## src/rtl/oam_dma.sv

```systemverilog
// OAM DMA engine: snoops CPU writes to 16'h4014, halts the CPU and copies
// one 256-byte page into the OAM data port at 16'h2004, one read and one
// write per byte, with every read aligned to an even cycle.
module oam_dma (
    input  logic        clk_ph1,
    input  logic        rst,
    input  logic [15:0] cpu_addr,
    input  logic [7:0]  cpu_data_out,
    input  logic        cpu_r_nw,
    input  logic [7:0]  Data_bus_in,
    output logic        rdy,
    output logic        dma_busy,
    output logic [15:0] dma_addr,
    output logic [7:0]  dma_data_out,
    output logic        dma_r_nw
);

    localparam logic [15:0] TRIG_ADDR = 16'h4014;
    localparam logic [15:0] OAM_ADDR  = 16'h2004;

    localparam logic [2:0] ST_IDLE  = 3'd0;
    localparam logic [2:0] ST_HALT  = 3'd1;
    localparam logic [2:0] ST_ALIGN = 3'd2;
    localparam logic [2:0] ST_READ  = 3'd3;
    localparam logic [2:0] ST_WRITE = 3'd4;

    logic [2:0]  state_q, state_d;
    logic        parity_q, parity_d;
    logic [7:0]  page_q, page_d;
    logic [7:0]  index_q, index_d;
    logic [7:0]  byte_q, byte_d;
    logic        rdy_q, rdy_d;
    logic        busy_q, busy_d;
    logic [15:0] addr_q, addr_d;
    logic [7:0]  data_q, data_d;
    logic        r_nw_q, r_nw_d;

    // Next-state logic: trigger detect (IDLE only), alignment and byte walk.
    always_comb begin
        state_d  = state_q;
        parity_d = ~parity_q;
        page_d   = page_q;
        index_d  = index_q;
        byte_d   = byte_q;
        case (state_q)
            ST_IDLE: begin
                if ((cpu_addr == TRIG_ADDR) && (cpu_r_nw == 1'b0)) begin
                    page_d  = cpu_data_out;
                    index_d = 8'h00;
                    state_d = ST_HALT;
                end else begin
                    state_d = ST_IDLE;
                end
            end
            ST_HALT: begin
                // An odd halt cycle is followed by an even one, so read at once.
                if (parity_q == 1'b1) begin
                    state_d = ST_READ;
                end else begin
                    state_d = ST_ALIGN;
                end
            end
            ST_ALIGN: begin
                state_d = ST_READ;
            end
            ST_READ: begin
                byte_d  = Data_bus_in;
                state_d = ST_WRITE;
            end
            ST_WRITE: begin
                index_d = index_q + 8'd1;
                if (index_q == 8'hFF) begin
                    state_d = ST_IDLE;
                end else begin
                    state_d = ST_READ;
                end
            end
            default: begin
                state_d = ST_IDLE;
            end
        endcase
    end

    // Output decode from the upcoming state so every output is a flop.
    always_comb begin
        rdy_d  = 1'b1;
        busy_d = 1'b0;
        addr_d = 16'h0000;
        data_d = 8'h00;
        r_nw_d = 1'b1;
        case (state_d)
            ST_IDLE: begin
                rdy_d  = 1'b1;
                busy_d = 1'b0;
            end
            ST_HALT, ST_ALIGN: begin
                rdy_d  = 1'b0;
                busy_d = 1'b1;
                addr_d = TRIG_ADDR;
            end
            ST_READ: begin
                rdy_d  = 1'b0;
                busy_d = 1'b1;
                addr_d = {page_d, index_d};
            end
            ST_WRITE: begin
                rdy_d  = 1'b0;
                busy_d = 1'b1;
                addr_d = OAM_ADDR;
                data_d = byte_d;
                r_nw_d = 1'b0;
            end
            default: begin
                rdy_d  = 1'b1;
                busy_d = 1'b0;
            end
        endcase
    end

    // State and output registers with asynchronous reset to the idle bus.
    always_ff @(posedge clk_ph1 or posedge rst) begin
        if (rst) begin
            state_q  <= ST_IDLE;
            parity_q <= 1'b0;
            page_q   <= 8'h00;
            index_q  <= 8'h00;
            byte_q   <= 8'h00;
            rdy_q    <= 1'b1;
            busy_q   <= 1'b0;
            addr_q   <= 16'h0000;
            data_q   <= 8'h00;
            r_nw_q   <= 1'b1;
        end else begin
            state_q  <= state_d;
            parity_q <= parity_d;
            page_q   <= page_d;
            index_q  <= index_d;
            byte_q   <= byte_d;
            rdy_q    <= rdy_d;
            busy_q   <= busy_d;
            addr_q   <= addr_d;
            data_q   <= data_d;
            r_nw_q   <= r_nw_d;
        end
    end

    assign rdy          = rdy_q;
    assign dma_busy     = busy_q;
    assign dma_addr     = addr_q;
    assign dma_data_out = data_q;
    assign dma_r_nw     = r_nw_q;

endmodule

```

## config.mk

```make
export PLATFORM = ihp-sg13g2
export DESIGN_NAME = oam_dma
export DESIGN_NICKNAME = d
export VERILOG_FILES = /design/src/rtl/oam_dma.sv
export SDC_FILE = /design/constraint.sdc
export NUM_CORES = 1
export LEC_CHECK = 0
export BUFFER_PORTS_ARGS = -buffer_cell sg13g2_buf_2
export CORE_ASPECT_RATIO = 1.2
export CORE_MARGIN = 20
export CORE_UTILIZATION = 40
export CTS_CLUSTER_DIAMETER = 80
export DETAILED_ROUTE_END_ITERATION = 12
export PLACE_DENSITY = 0.74
export SYNTH_ARGS = -nofsm -noshare
export SYNTH_HDL_FRONTEND = slang
export SYNTH_SLANG_ARGS = --single-unit
```

## constraint.sdc

```tcl
create_clock -name clk_ph1 -period 1.2 [get_ports clk_ph1]
set_input_delay 0.06 -clock clk_ph1 [delete_from_list [all_inputs] [get_ports clk_ph1]]
set_output_delay 0.06 -clock clk_ph1 [all_outputs]
set_load 0.03 [all_outputs]
```

==> flow_summary.yaml, run 1 <==
pwr:
  p_leak_uw: 0.2725
  ir_worst_vdd_uv: 4849
  pwr_density_cell_nw_per_um2: 1032
route:
  wl_metal4_um: 27
  wl_per_cell_um: 26.42
  vias_per_cell: 5.323
  metal2_length_mm: 3.614
  wirelength_mm: 6.551
  drt.antenna.violating_nets: 0
  remaining_drc_errors: 0
  drt_iter0_markers: 73
  drt_first_pass_iters: 4
  vias: 1320
  metal3_length_mm: 2.908
floorplanning:
  core_area_um2: 8350
  die_w_um: 125.1
  rows: 26
  io_pins: 62
  tap_cells: 0
  dieArea_um2: 17790
  initial_core_util: 0.4168
  die_y_um: 142.2
timing:
  drv_fanout: 0
  finalHoldViolations: 0
  worstMarginPinSlew_ps: 221.3
  relSlewSlack: 0.9117
  period_share: 0.9290
  setup_violations: 0
  period_minus_slack_ps: 1115
  clock_skew_ps: 8.401
  clock.fmax_mhz: 897.1
  fin_tns_setup_ps: 0
  finalMaxSlewViolations: 0
  rsz0062_at_grt: "no"
clocking:
  tritoncts: "done"
  cts-root-buf: "buf_4"
  clk_latency_ps: 230
  clock-sinks: 47
  clkSlewWorstSetupHoldPaths_ps: 50
  cts_buffer_depth: 2
  htreeDepth: 3
  cts_made_buffers: 9
place:
  place_hpwl_mm: 5.191
  port_buffers: 61
  gp_congestion: 0.5689
logic_synthesis:
  avgSynthCellArea_um2: 22.89
  synth_nets: 187
  syn_area_um2: 3480
  synth_cell_types: 29
  seq_area_frac_synth: 0.6616
  synth_top_area_frac: 0.6616
  yosys.area.top_type: "dfrbpq_1"
  synth_flop_cell: "dfrbpq_1"
  syn-instance-count: 152
  yosysWarnings: 1
  synth.area.top_cells: "dfrbpq_1 66%, and2_1 4.7%, mux2_2 4.6%"
  ys_ff_latch: 47
finish:
  finish.utilization: 0.5298
  mostFrequentLayoutCell: "buf_2"
  fin_nets: 284
  n_antenna_cell: 0
  drive_above_1_share: 0.3629
  mostFrequentLayoutCells: "63 x buf_2, 47 x dfrbpq_1, 18 x and2_1, 15 x buf_1, 10 x buf_4"
  area_delta_synth_final_pct: 27.11
global_route:
  antenna_found_initial: 0
  grt_pass1_vias: 1398
  grt_usage: 0.05156
  grt_max_degree: 9
  grt-ovfl-total: 0
  grt_pass1_wl_mm: 9.792
worst_setup_path:
  cp.arrival_ps: 1220
  required_ps: 1310
  endpoint_kind: "flip-flop"
  path_class: "flip-flop to flip-flop"
  cp_max_fo: 8
  start_kind: "flip-flop"
hold_path:
  min_path_type: "input port to flip-flop"
status:
  status: "finished, final reports clean"
job:
  drv_cap: 0
cell families (layout without fill, tap and decap cells):
family,count (synthesis),after routing,share of synthesized area
AO/OA/AOI/OAI,18,18,0.05318
XOR/XNOR,6,6,0.02503
buffers and inverters,10,106,0.03806
flip-flops,47,47,0.6616
multiplexers,9,9,0.05109
AND/OR/NAND/NOR,62,62,0.1710
critical path, cell delays in order (launching register included):
cell	delay [ps]
dfrbpq_1	200
nor4_2	150
nand4_1	150
nor2_2	100
buf_8	100
buf_4	110
mux2_2	180
cell type report:
cell class | count | area, um^2
fill | 463 | 3926
clock inverter | 1 | 5.443
timing repair buffer | 90 | 896.3
multi-input combinational | 95 | 1056
clock buffer | 9 | 130.6
inverter | 6 | 32.66
sequential | 47 | 2302
timing repair:
action	4_1_cts	5_1_grt
hold buffers	8	0
setup buffers	0	1
hold endpoints to repair	8	0
endpoints found under the setup margin	0	21
gates resized for setup	0	1
through the flow:
stage	setup WS, ps	hold WS (ps)	total power, uW	cells	area [um^2]
floorplan	66.54	146.5	3586	152	3480
detailed placement	31.71	212.3	3992	229	4139
global route	6.447	14.83	4778	248	4424
finish	85.25	35.98	4567	248	4424
global placement	29.48	210.8	3977	229	4139
CTS	10.41	24.91	4604	247	4405
synth_stat cells, types with 3 or more instances:
| master | count |
|---|---|
| a21o_1 | 3 |
| a21oi_1 | 5 |
| and2_1 | 18 |
| dfrbpq_1 | 47 |
| inv_1 | 6 |
| mux2_2 | 8 |
| nand2_1 | 6 |
| nand2b_1 | 4 |
| nand3_1 | 4 |
| nand3b_1 | 3 |
| nand4_1 | 4 |
| nor2_1 | 6 |
| nor2b_1 | 5 |
| o21ai_1 | 8 |
| or2_1 | 3 |
| xnor2_1 | 4 |
power by group:
part           internal [uW]  total (uW)  switching (uW)
clock network            278         588             310
logic                    479        1190             713
registers               2660        2790             128
total                   3420        4570            1150
layer usage:
metal	vias to the layer above	global-route usage	part of all wire
Metal2	566	0.1313	0.55
Metal5	-	0	0
Metal4	0	0	0.0041
Metal3	6	0.08167	0.44
Metal1	748	-	-
worst paths after layout:
check	startpoint	to	slack, ps	cells past startpoint
max	state_q[2]	page_q[6]	90	6
min	cpu_data_out[5]	page_q[5]	40	2
max reg2reg	state_q[2]	page_q[6]	90	6
min reg2reg	parity_q	parity_q	250	1
max in group asynchronous	rst	dma_data_out[4]	650	4
min in group asynchronous	rst	rdy	190	2
flip-flops by register name (all words and copies together) (netlist names):
| signal | count |
|---|---|
| state_q | 3 |
| index_q | 8 |
| rdy | 1 |
| dma_busy | 1 |
| page_q | 8 |
| dma_r_nw | 1 |
| dma_addr | 16 |
| parity_q | 1 |
| dma_data_out | 8 |
No activity file was read; power rests on OpenSTA's default activity.
==> run 2, diff against run 1 <==
Settings changed: REMOVE_ABC_BUFFERS from default to 1.
==> flow_summary.yaml, run 2 (synthesis results as in run 1) <==
status:
  status: "finished, final reports clean"
global_route:
  grt_pass1_vias: 1452
  grt_busiest_layer: "Metal2"
  grt-ovfl-total: 0
  grt_max_degree: 9
  grt_pass1_wl_mm: 9.316
  grt_use_metal4: 0
  use_metal2: 0.1381
  metal3_usage: 0.07072
  grt_usage: 0.04983
  antenna_found_initial: 0
pwr:
  switching_power_uw: 1134
  seq_power_share: 0.616
  ir_worst_vdd_uv: 8821
  p_int_uw: 3393
  pwr_density_cell_nw_per_um2: 1040
  switching_share: 0.2505
  p_leak_uw: 0.2752
  p_comb_frac: 0.253
  power_uw: 4527
  clockPowerShare: 0.131
worst_setup_path:
  start_kind: "flip-flop"
  path_cells: "nor4_2, nand4_1, nor2_2, buf_8, mux2_2, a21o_1"
  slowest_stage: "dfrbpq_1"
  cp_max_fo: 7
  max_stage_delay_ps: 230
  cp_top_family: "simple AND/OR/NAND/NOR gates"
  required_ps: 1320
  path_class: "flip-flop to flip-flop"
  endpoint_kind: "flip-flop"
  cp.arrival_ps: 1230
  crit_buf_inv: 1
  ff2ff_setup_slack_ps: 90
route:
  wirelength_mm: 6.117
  drt_first_pass_iters: 4
  drt.antenna.violating_nets: 0
  vias_per_cell: 5.500
  drt_iter0_markers: 80
  wl_per_cell_um: 25.28
  vias: 1331
  remaining_drc_errors: 0
timing:
  clock_skew_ps: 5.789
  rsz0062_at_grt: "no"
  relSlewSlack: 0.9135
  finalHoldViolations: 0
  period_share: 0.9268
  drv_fanout: 0
  worstMarginPinSlew_ps: 217.0
  period_minus_slack_ps: 1112
  setup_violations: 0
  clock.fmax_mhz: 899.2
  finalMaxSlewViolations: 0
floorplanning:
  dieArea_um2: 17790
  die_w_um: 125.1
  initial_core_util: 0.4168
  die_y_um: 142.2
  tap_cells: 0
  rows: 26
  io_pins: 62
  core_area_um2: 8350
clocking:
  cts_setup_buffers: 0
  htreeDepth: 3
  clkSlewWorstSetupHoldPaths_ps: 50
  cts_made_buffers: 9
  tritoncts: "done"
  cts_buffer_depth: 2
  cts-root-buf: "buf_4"
  clock-sinks: 47
  clk_latency_ps: 230
place:
  place_area_um2: 4068
  gp_congestion: 0.5055
  port_buffers: 61
  place_hpwl_mm: 4.837
finish:
  area_delta_synth_final_pct: 25.08
  n_antenna_cell: 0
  finish.utilization: 0.5213
  fin_area_um2: 4353
  largest_reg_flops: 16
  drive_above_1_share: 0.3760
  mostFrequentLayoutCells: "65 x buf_2, 46 x dfrbpq_1, 18 x and2_1, 10 x buf_4, 9 x buf_1"
  fin_nets: 278
  mostFrequentLayoutCell: "buf_2"
hold_path:
  min_path_type: "input port to flip-flop"
job:
  drv_cap: 0
run 2: worst reg2reg max path: stages (launching register included):
cell	delay [ps]
dfrbpq_1	230
nor4_2	110
nand4_1	130
nor2_2	120
buf_8	110
mux2_2	180
a21o_1	110
run 2: final timing paths:
path	startpoint	endpoint	depth (start not counted)
worst max-delay path	state_q[0]	dma_addr[13]	6
worst min-delay path	cpu_data_out[6]	page_q[6]	2
worst max register to register	state_q[0]	dma_addr[13]	6
worst min register to register	parity_q	parity_q	1
max in group asynchronous	rst	dma_addr[11]	4
min in group asynchronous	rst	dma_data_out[0]	2
run 2: stage by stage:
step / setup slack (ps) / hold slack, ps / cells / TNS, ps
after global routing: 3.329 / 3.404 / 242 / 0
after floorplan: -75.55 / 146.5 / 148 / -283.6
after CTS: 82.71 / 17.80 / 242 / 0
after detailed placement: 97.96 / 212.0 / 224 / 0
final: 87.84 / 29.08 / 242 / 0
after global placement: 121.0 / 211.1 / 224 / 0
run 2: area by class of cell:
| type | count | area, um^2 |
|---|---|---|
| fillers | 474 | 3997 |
| repair buffers | 84 | 823.7 |
| flip-flops and latches | 47 | 2304 |
| multi-input cells | 95 | 1056 |
| clock buffers | 9 | 130.6 |
| inverters | 6 | 32.66 |
| clock inverters | 1 | 5.443 |
run 2: per-layer routing:
layer	up-vias	wire length, um
Metal5	-	0
Metal4	0	121
Metal3	14	2522
Metal2	583	3473
Metal1	734	-
run 2: repair_timing:
action,in CTS,in global routing
setup endpoints to repair,0,3
hold endpoints to repair,8,0
hold buffers,8,0
gates resized for setup,0,3
run 2: power by group through the flow:
stage                     clock [uW]  combinational [uW]  sequential [uW]
after floorplan                    0                 527             3000
after global placement             0                1130             2800
after detailed placement           0                1140             2820
after CTS                        617                1160             2790
after global routing             670                1260             2820
final                            593                1140             2790
==> run 3, diff against run 2 <==
Settings changed: BUFFER_PORTS_ARGS -buffer_cell sg13g2_buf_2 to default, DONT_BUFFER_PORTS from default to 1, PLACE_DENSITY 0.74 to 0.65.
==> flow_summary.yaml, run 3 (synthesis results as in run 1) <==
route:
  vias_per_cell: 6.209
  drt_first_pass_iters: 4
  remaining_drc_errors: 0
  drt.antenna.violating_nets: 0
  vias: 1186
  wirelength_mm: 5.931
  drt_iter0_markers: 65
  wl_per_cell_um: 31.05
worst_setup_path:
  cp.arrival_ps: 1220
  cp_max_fo: 8
  path_cells: "nor4_2, nand4_1, nor2_2, buf_8, mux2_2, a21o_1"
  max_stage_delay_ps: 200
  slowest_stage: "dfrbpq_1"
  required_ps: 1310
  path_class: "flip-flop to flip-flop"
  start_kind: "flip-flop"
  endpoint_kind: "flip-flop"
timing:
  period_share: 0.9183
  fin_hold_ws_ps: 114.8
  fin_ws_ps: 98.03
  clock_skew_ps: 5.044
  period_minus_slack_ps: 1102
  finalHoldViolations: 0
  setup_violations: 0
  clock.fmax_mhz: 907.5
  relSlewSlack: 0.9197
  finalMaxSlewViolations: 0
  drv_fanout: 0
  worstMarginPinSlew_ps: 201.3
place:
  dp_slack_ps: 60.64
  place_hpwl_mm: 4.551
  gp_congestion: 0.5207
  port_buffers: 0
pwr:
  ir_worst_vdd_uv: 10020
  p_leak_uw: 0.2993
  pwr_density_cell_nw_per_um2: 1110
  power_uw: 4371
floorplanning:
  initial_core_util: 0.4168
  die_w_um: 125.1
  core_area_um2: 8350
  rows: 26
  die_y_um: 142.2
  dieArea_um2: 17790
  io_pins: 62
  tap_cells: 0
global_route:
  grt_max_degree: 9
  grt_usage: 0.04816
  grt-ovfl-total: 0
  grt_pass1_wl_mm: 9.086
  antenna_found_initial: 0
  grt_pass1_vias: 1254
finish:
  fin_nets: 227
  mostFrequentLayoutCell: "dfrbpq_1"
  largest_reg_flops: 16
  drive_above_1_share: 0.1414
  finish.utilization: 0.4718
  mostFrequentLayoutCells: "46 x dfrbpq_1, 18 x and2_1, 16 x dlygate4sd3_1, 14 x buf_1, 10 x buf_4"
  regArea_um2: 2304
  multiInputGateArea_um2: 1056
  area_delta_synth_final_pct: 13.19
  fill_cells: 465
  n_antenna_cell: 0
job:
  drv_cap: 0
clocking:
  clock-sinks: 47
  cts_made_buffers: 9
  cts_buffer_depth: 2
  clk_latency_ps: 230
  clkSlewWorstSetupHoldPaths_ps: 50
  tritoncts: "done"
  htreeDepth: 3
  cts-root-buf: "buf_4"
status:
  status: "finished, final reports clean"
hold_path:
  min_path_type: "input port to async pin"
run 3: critical path: cells and delay by family (launching register included):
kind | cells | cell delay, ps
mux | 1 | 180
flops | 1 | 200
compound gates | 1 | 120
simple gates | 3 | 380
buf+inv | 1 | 110
run 3: final cells by class:
cell class	instances	area share
Clock buffer	9	0.03316
Multi-Input combinational cell	95	0.2681
Timing Repair Buffer	33	0.1041
Inverter	6	0.008291
Sequential cell	47	0.5850
Clock inverter	1	0.001382
run 3: timing repair:
action,CTS,global route
endpoints found under the setup margin,0,1
setup buffers,0,0
hold endpoints to repair,16,0
gates resized for setup,0,4
hold buffers,16,0
run 3: report_power, final:
group	switching, uW	total, uW	internal [uW]
Sequential	354	3020	2660
Combinational	439	765	326
Clock	310	588	278
Total	1100	4370	3270
run 3: worst paths after layout:
kind | startpoint | to | slack (ps) | depth (start not counted)
hold reg to reg | parity_q | parity_q | 250 | 1
min in group clk_ph1 | cpu_addr[14] | page_q[0] | 170 | 4
setup reg to reg | state_q[2] | dma_addr[13] | 100 | 6
setup / recovery | state_q[2] | dma_addr[13] | 100 | 6
hold / removal | rst | dma_addr[12] | 110 | 1
max in group asynchronous | rst | dma_addr[0] | 700 | 3
run 3: metal layers:
layer,track usage,share of wire,wire [um]
Metal2,0.1332,0.57,3376
Metal5,0,0,0
Metal4,0,0.018,107
Metal3,0.06853,0.41,2448
run 3: stage by stage:
step           std cells  TNS (ps)  instance area [um^2]
2_1_floorplan        148    -283.6                  3380
3_3_place_gp         165         0                  3518
3_5_place_dp         165         0                  3518
4_1_cts              191         0                  3915
5_1_grt              191    -2.137                  3939
6_report             191         0                  3939
